## config.mk

```make
export PLATFORM = asap7
export DESIGN_NAME = parking_input_conditioner
export DESIGN_NICKNAME = d
export VERILOG_FILES = /design/src/rtl/parking_input_conditioner.sv
export SDC_FILE = /design/constraint.sdc
export NUM_CORES = 1
export LEC_CHECK = 0
export ABC_AREA = 1
export BUFFER_PORTS_ARGS = -buffer_cell BUFx4_ASAP7_75t_R
export CAP_MARGIN = 20
export CORE_AREA = 1 1 9.3 9.5
export CORNER = TC
export CTS_BUF_LIST = BUFx16f_ASAP7_75t_R
export DETAILED_ROUTE_END_ITERATION = 10
export DIE_AREA = 0 0 10.3 10.5
export GPL_TIMING_DRIVEN = 0
export PLACE_DENSITY = 0.81
export SYNTH_ARGS = -nofsm -noshare
export SYNTH_HDL_FRONTEND = slang
export SYNTH_SLANG_ARGS = --single-unit
export TNS_END_PERCENT = 1
```

## constraint.sdc

```tcl
# times in ps, capacitances in fF
create_clock -name CLK -period 320 [get_ports CLK]
set_input_delay 48 -clock CLK [delete_from_list [all_inputs] [get_ports CLK]]
set_output_delay 48 -clock CLK [all_outputs]
set_load 10 [all_outputs]
```

## src/rtl/parking_input_conditioner.sv

```systemverilog
`default_nettype none
// +--------------------------------------------------------------------------+
// | Module   : parking_input_conditioner                                     |
// | Purpose  : Synchronizes and debounces raw passcode buttons and gate      |
// |            sensors, emits one-cycle button-press pulses, and tracks car  |
// |            direction through the gate with a timeout-guarded FSM.        |
// | Revision : 1.0 - initial release                                         |
// +--------------------------------------------------------------------------+
module parking_input_conditioner #(
   parameter int DB_CYCLES      = 16,
   parameter int TIMEOUT_CYCLES = 1024
) (
   input  logic       CLK,
   input  logic       RST,
   input  logic [3:1] Prs_raw,
   input  logic       Sens_a,
   input  logic       Sens_b,
   output logic [3:1] Prs,
   output logic       Car_in,
   output logic       Car_out,
   output logic       Gate_busy
);

   localparam int c_DB_W = (DB_CYCLES > 2) ? $clog2(DB_CYCLES) : 1;
   localparam int c_TO_W = (TIMEOUT_CYCLES > 1) ? $clog2(TIMEOUT_CYCLES) : 1;
   localparam logic [c_DB_W-1:0] c_DB_LAST = c_DB_W'(DB_CYCLES - 1);
   localparam logic [c_TO_W-1:0] c_TO_LAST = c_TO_W'(TIMEOUT_CYCLES - 1);

   typedef enum logic [2:0] {
      S_WAIT_CLEAR = 3'd0,
      S_IDLE       = 3'd1,
      S_IN_A       = 3'd2,
      S_IN_AB      = 3'd3,
      S_IN_B       = 3'd4,
      S_OUT_B      = 3'd5,
      S_OUT_AB     = 3'd6,
      S_OUT_A      = 3'd7
   } gate_state_t;

   // Bits [2:0] are buttons 1..3, bit 3 is sensor a, bit 4 is sensor b.
   logic [4:0]        w_raw;
   logic [4:0]        r_sync1;
   logic [4:0]        r_sync2;
   logic [4:0]        w_db;
   logic [2:0]        r_btn_d;
   logic [2:0]        r_prs;
   logic              r_car_in;
   logic              r_car_out;
   gate_state_t       r_state;
   gate_state_t       w_next;
   logic              w_fin_in;
   logic              w_fin_out;
   logic              w_busy;
   logic [c_TO_W-1:0] r_to;
   logic              w_a;
   logic              w_b;

   assign w_raw = {Sens_b, Sens_a, Prs_raw};

   // Two-flop synchronizer on every asynchronous input.
   always_ff @(posedge CLK or negedge RST) begin
      if (!RST) begin
         r_sync1 <= '0;
         r_sync2 <= '0;
      end else begin
         r_sync1 <= w_raw;
         r_sync2 <= r_sync1;
      end
   end

   generate
      for (genvar gi = 0; gi < 5; gi++) begin : g_db
         logic              r_val;
         logic [c_DB_W-1:0] r_cnt;

         // Flip the debounced value only after DB_CYCLES consecutive disagreeing samples.
         always_ff @(posedge CLK or negedge RST) begin
            if (!RST) begin
               r_val <= 1'b0;
               r_cnt <= '0;
            end else if (r_sync2[gi] == r_val) begin
               r_cnt <= '0;
            end else if (r_cnt == c_DB_LAST) begin
               r_val <= r_sync2[gi];
               r_cnt <= '0;
            end else begin
               r_cnt <= r_cnt + 1'b1;
            end
         end

         assign w_db[gi] = r_val;
      end
   endgenerate

   // Registered rising-edge detect on the debounced buttons.
   always_ff @(posedge CLK or negedge RST) begin
      if (!RST) begin
         r_btn_d <= '0;
         r_prs   <= '0;
      end else begin
         r_btn_d <= w_db[2:0];
         r_prs   <= w_db[2:0] & ~r_btn_d;
      end
   end

   assign w_a = w_db[3];
   assign w_b = w_db[4];

   // Gate next-state decode; completion flags mark the final clearing step of a passage.
   always_comb begin
      w_next    = r_state;
      w_fin_in  = 1'b0;
      w_fin_out = 1'b0;
      case (r_state)
         S_WAIT_CLEAR: begin
            if (!w_a && !w_b) w_next = S_IDLE;
         end
         S_IDLE: begin
            if (w_a && !w_b)      w_next = S_IN_A;
            else if (!w_a && w_b) w_next = S_OUT_B;
            else if (w_a && w_b)  w_next = S_WAIT_CLEAR;
         end
         S_IN_A: begin
            if (w_b)       w_next = S_IN_AB;
            else if (!w_a) w_next = S_IDLE;
         end
         S_IN_AB: begin
            if (!w_a && w_b)       w_next = S_IN_B;
            else if (w_a && !w_b)  w_next = S_IN_A;
            else if (!w_a && !w_b) w_next = S_WAIT_CLEAR;
         end
         S_IN_B: begin
            if (w_a) begin
               w_next = S_IN_AB;
            end else if (!w_b) begin
               w_next   = S_IDLE;
               w_fin_in = 1'b1;
            end
         end
         S_OUT_B: begin
            if (w_a)       w_next = S_OUT_AB;
            else if (!w_b) w_next = S_IDLE;
         end
         S_OUT_AB: begin
            if (w_a && !w_b)       w_next = S_OUT_A;
            else if (!w_a && w_b)  w_next = S_OUT_B;
            else if (!w_a && !w_b) w_next = S_WAIT_CLEAR;
         end
         S_OUT_A: begin
            if (w_b) begin
               w_next = S_OUT_AB;
            end else if (!w_a) begin
               w_next    = S_IDLE;
               w_fin_out = 1'b1;
            end
         end
         default: w_next = S_WAIT_CLEAR;
      endcase
   end

   assign w_busy = (r_state != S_WAIT_CLEAR) && (r_state != S_IDLE);

   // Gate FSM state, dwell timer and registered car pulses.
   always_ff @(posedge CLK or negedge RST) begin
      if (!RST) begin
         r_state   <= S_WAIT_CLEAR;
         r_to      <= '0;
         r_car_in  <= 1'b0;
         r_car_out <= 1'b0;
      end else begin
         r_car_in  <= w_fin_in;
         r_car_out <= w_fin_out;
         if (w_next != r_state) begin
            r_state <= w_next;
            r_to    <= '0;
         end else if (w_busy) begin
            if (r_to == c_TO_LAST) begin
               r_state <= S_WAIT_CLEAR;
               r_to    <= '0;
            end else begin
               r_to <= r_to + 1'b1;
            end
         end else begin
            r_to <= '0;
         end
      end
   end

   assign Prs       = r_prs;
   assign Car_in    = r_car_in;
   assign Car_out   = r_car_out;
   assign Gate_busy = w_busy;

endmodule
`default_nettype wire

```

==> run summary <==
For the combinational group share of total power, the log shows 0.065. The worst max-slew margin expressed relative to the limit is 0.596. After clock tree synthesis, the flow added hold-fix buffers numbering 0. Fraction of post-synthesis cell area in the top cell type by area: 0.532.

The critical path in this run is classified as reg2out. The proportion of register bits with asynchronous set or reset after synthesis is 1.00. The M2 usage was 0.115. The die covers 108 µm².

The power density normalized to cell area was 7540 mW/mm². 0 antenna diodes ended up in the layout. The post-CTS clock slew at the launch and capture registers of the worst setup and hold paths was 15 ps; the number of library cell types mapped by synthesis was 26. The worst-margin pin slew is 129 ps, and the fill cell total of the finished layout is 322.

Buffers added to address setup during post-CTS repair amount to 0. After floorplanning, the core was divided into 31 placement rows. After detailed routing, the total wire length is 466 µm. For the final number of max-transition violations, the log shows 0. The number of cell instances on the worst register-to-register path was 10. Dominant synthesized flop cell: DFFASRHQNx1_ASAP7_75t_R. The tools report the final number of setup-violating endpoints as 0.

For the global-route M4 utilization, the log shows 0.0187. Reg-to-reg critical path startpoint: g_db[4].r_val$_DFFE_PN0P_. STA classifies the critical path startpoint as a flop.

The floorplan step set the die width to 10.3 µm. Clock skew on the completed layout was measured at 3.40 ps. The post-route core utilization is 0.683, and the maximum net fanout on the critical path is 10. The switching portion of total power was 0.274.

The overall fraction of global-route tracks in use was 0.0577. The number of endpoints with negative hold slack in the final report was 0; the routability-driven placement congestion ratio was 0.517. In this run the tool buffered the top-level ports with 12 buffer cells.

The startpoint identified for the worst hold timing path is Prs_raw[2]. M3 capacity usage during global routing: 0.130. The cell count of the worst hold path works out to 1.

The cell area that synthesis handed to floorplanning was 39.9 µm². The I/O pin count is 13, and the number of levels the H-tree was split into is 2. Summed over all instances, the cell type with the most area after synthesis is DFFASRHQNx1_ASAP7_75t_R.

The first TritonRoute pass finished after 2 iterations. The tools report the first-pass GRT wire length as 841 µm. The total cell area at the placement stage was 45.4 µm². The setup TNS came out at 0 ps. After synthesis the netlist holds a flip-flop and latch count of 56.

The routed design could run at a clock period as short as 298 ps. Sorting the synthesized cells by area gives the leading types as DFFASRHQNx1_ASAP7_75t_R 53%, XOR2x2_ASAP7_75t_R 4.8%, INVx1_ASAP7_75t_R 4.7%, NAND2x1_ASAP7_75t_R 4.6%, AND3x1_ASAP7_75t_R 4.2%. The ratio of cells with drive above 1 in the final layout is 0.226, and the mean instance size in the synthesized netlist is 0.161 µm². The overall via count from detail_route is 2127, and the upper clock frequency limit is 3360 MHz.

TritonCTS built the clock tree. After routing the design area is 47.2 µm². The first routing iteration left 31 violations. For the number of warnings issued by yosys, the log shows 1. The wire-length estimate of the detail-placed layout is 339 µm.

The tools report the part of the total power dissipated in the clock network as 0.538. The run finished with clean final reports. The run gives 0 as the post-route DRC violation count. VDD sags by at most 0.00456 V. The setup slack on the worst flop-to-flop path was 30 ps; the internal power was 259 µW.

Core area: 69.2 µm². On the final layout, the worst hold slack is 14.2 ps. The net switching power was 97.5 µW; the number of nets at the end of the flow was 329.

The logs give 0.397 for the sequential share of power and 0.0369 µW for the leakage power figure. The clock net in this run drives a total of 56 sinks. For the worst-skew pair, the clock arrives at the later sink with an insertion delay of 41 ps. The end point of the most critical hold path is r_sync1[1]$_DFF_PN0_. After detailed placement, the design holds a cell count of 377.

The longest clock path from root to sink contains 2 buffers. Data arrives at the worst endpoint at 250 ps. The tools report the sequential share of the synthesized area as 0.532. The worst setup path is captured at an output pin.

The initial core utilization is 0.577. Setup repair after global routing left no endpoint under its margin. The cell chosen for the clock root is BUFx16f_ASAP7_75t_R.

In the synthesized netlist, the number of instances is 248. Measured along the y axis, the die boundary spans 10.5 µm. For the global-route congestion overflow total, the log shows 0.

For this run, the number of standard cells in the final layout without fillers is 385. Entering global routing, the biggest net connects 57 pins. The post-detailed-route wirelength per cell is 1.21 µm. Ranked by instance count, the synthesized netlist is headed by 56 x DFFASRHQNx1_ASAP7_75t_R, 43 x INVx1_ASAP7_75t_R, 21 x NAND2x1_ASAP7_75t_R. M3 is the most crowded layer.

The number of global-route vias before repair is 2083, and the data required time of the critical path is 272 ps. The most frequent cell after synthesis was DFFASRHQNx1_ASAP7_75t_R. The class of the tightest hold or removal check is in2reg.

Number of nets with antenna violations after detailed routing: 0. Clock tree synthesis inserted a total of 5 buffers. Relative to the synthesized area, the layout overhead comes to 18.3%. After detailed routing, the number of vias per cell comes to 5.52. Count of maximum capacitance violations: 0.

Share of the clock period used by the worst path after layout: 0.930. The endpoint of the worst-slack reg-to-reg timing path is r_to[2]$_DFF_PN0_. The run gives 0 as the number of resized instances in the post-cts repair step.
-- worst max-delay path: stages (launching register included) --
cell	delay [ps]
DFFASRHQNx1_ASAP7_75t_R	59
BUFx6f_ASAP7_75t_R	27
AND2x2_ASAP7_75t_R	24
INVx1_ASAP7_75t_R	11
BUFx2_ASAP7_75t_R	37
BUFx4_ASAP7_75t_R	46
-- worst max path at each step --
stage                                    startpoint           endpoint  cells past startpoint
after global placement    g_db[3].r_val$_DFFE_PN0P_  r_to[1]$_DFF_PN0_                     10
after CTS                    r_state[2]$_DFFE_PN0P_          Gate_busy                      5
after floorplan           g_db[3].r_val$_DFFE_PN0P_  r_to[1]$_DFF_PN0_                     10
final                        r_state[2]$_DFFE_PN0P_          Gate_busy                      5
after detailed placement  g_db[4].r_val$_DFFE_PN0P_  r_to[0]$_DFF_PN0_                     10
after global routing         r_state[2]$_DFFE_PN0P_          Gate_busy                      5
-- cells in the final DEF (no fill, tap or decap), types with 2 or more instances in the layout --
| cell type | count |
|---|---|
| INVx2_ASAP7_75t_R | 3 |
| NOR2x2_ASAP7_75t_R | 2 |
| NOR2x1_ASAP7_75t_R | 17 |
| AO21x1_ASAP7_75t_R | 12 |
| TIEHIx1_ASAP7_75t_R | 56 |
| DFFASRHQNx1_ASAP7_75t_R | 56 |
| AND3x1_ASAP7_75t_R | 19 |
| INVx1_ASAP7_75t_R | 43 |
| AOI21x1_ASAP7_75t_R | 4 |
| AND4x1_ASAP7_75t_R | 2 |
| NOR3x1_ASAP7_75t_R | 2 |
| AND3x4_ASAP7_75t_R | 7 |
| BUFx4_ASAP7_75t_R | 12 |
| BUFx12f_ASAP7_75t_R | 3 |
| AND2x2_ASAP7_75t_R | 15 |
| OAI21x1_ASAP7_75t_R | 13 |
| BUFx16f_ASAP7_75t_R | 5 |
| BUFx6f_ASAP7_75t_R | 3 |
| NAND3x1_ASAP7_75t_R | 4 |
| NAND2x1_ASAP7_75t_R | 21 |
| AND2x4_ASAP7_75t_R | 4 |
| XOR2x2_ASAP7_75t_R | 12 |
-- final cells by class --
| type | instances | area, µm² | share of cell area |
|---|---|---|---|
| Multi-Input combinational cell | 137 | 15.1 | 0.320 |
| Tap cell | 62 | 1.81 | 0.0383 |
| Tie cell | 56 | 2.45 | 0.0519 |
| Inverter | 47 | 2.22 | 0.0469 |
| Buffer | 7 | 1.30 | 0.0275 |
| Clock inverter | 3 | 0.277 | 0.00586 |
| Timing Repair Buffer | 12 | 1.22 | 0.0259 |
| Sequential cell | 56 | 21.2 | 0.449 |
| Clock buffer | 5 | 1.60 | 0.0340 |
-- metal layers --
layer  part of all wire  routed length, µm
M2                 0.38                176
M3                 0.54                253
M4                0.052                 24
M5                0.021                 10
M6                    0                  0
M7                    0                  0
-- power by group through the flow --
stage,clock [µW],combinational [µW],sequential [µW]
floorplan,0,16.2,144
global placement,0,22.5,144
detailed placement,0,22.8,144
CTS,195,22.9,142
global route,200,24.8,142
finish,192,23.0,141
-- flip-flops by register name (all words and copies together) (netlist names) --
register	cells
r_btn_d	3
Prs	3
r_sync1	5
r_state	3
g_db.r_val	5
g_db.r_cnt	20
Car_out	1
Car_in	1
r_sync2	5
r_to	10
-- cell families (layout without fill, tap and decap cells) --
group	count (synthesis)	in the layout	synth area share
simple gates	95	95	0.251
compound gates	29	29	0.0760
flops	56	56	0.532
buf+inv	54	74	0.0880
other cells	1	56	0.00110
xor+xnor	13	13	0.0522
-- per-stage QoR --
step | setup slack [ps] | total power [µW]
final | 22.4 | 356
after global routing | 11.9 | 366
after CTS | 21.2 | 360
after detailed placement | 34.1 | 167
after global placement | 36.0 | 167
after floorplan | 45.3 | 160
Note: power is estimated with default switching activity, not from simulation.
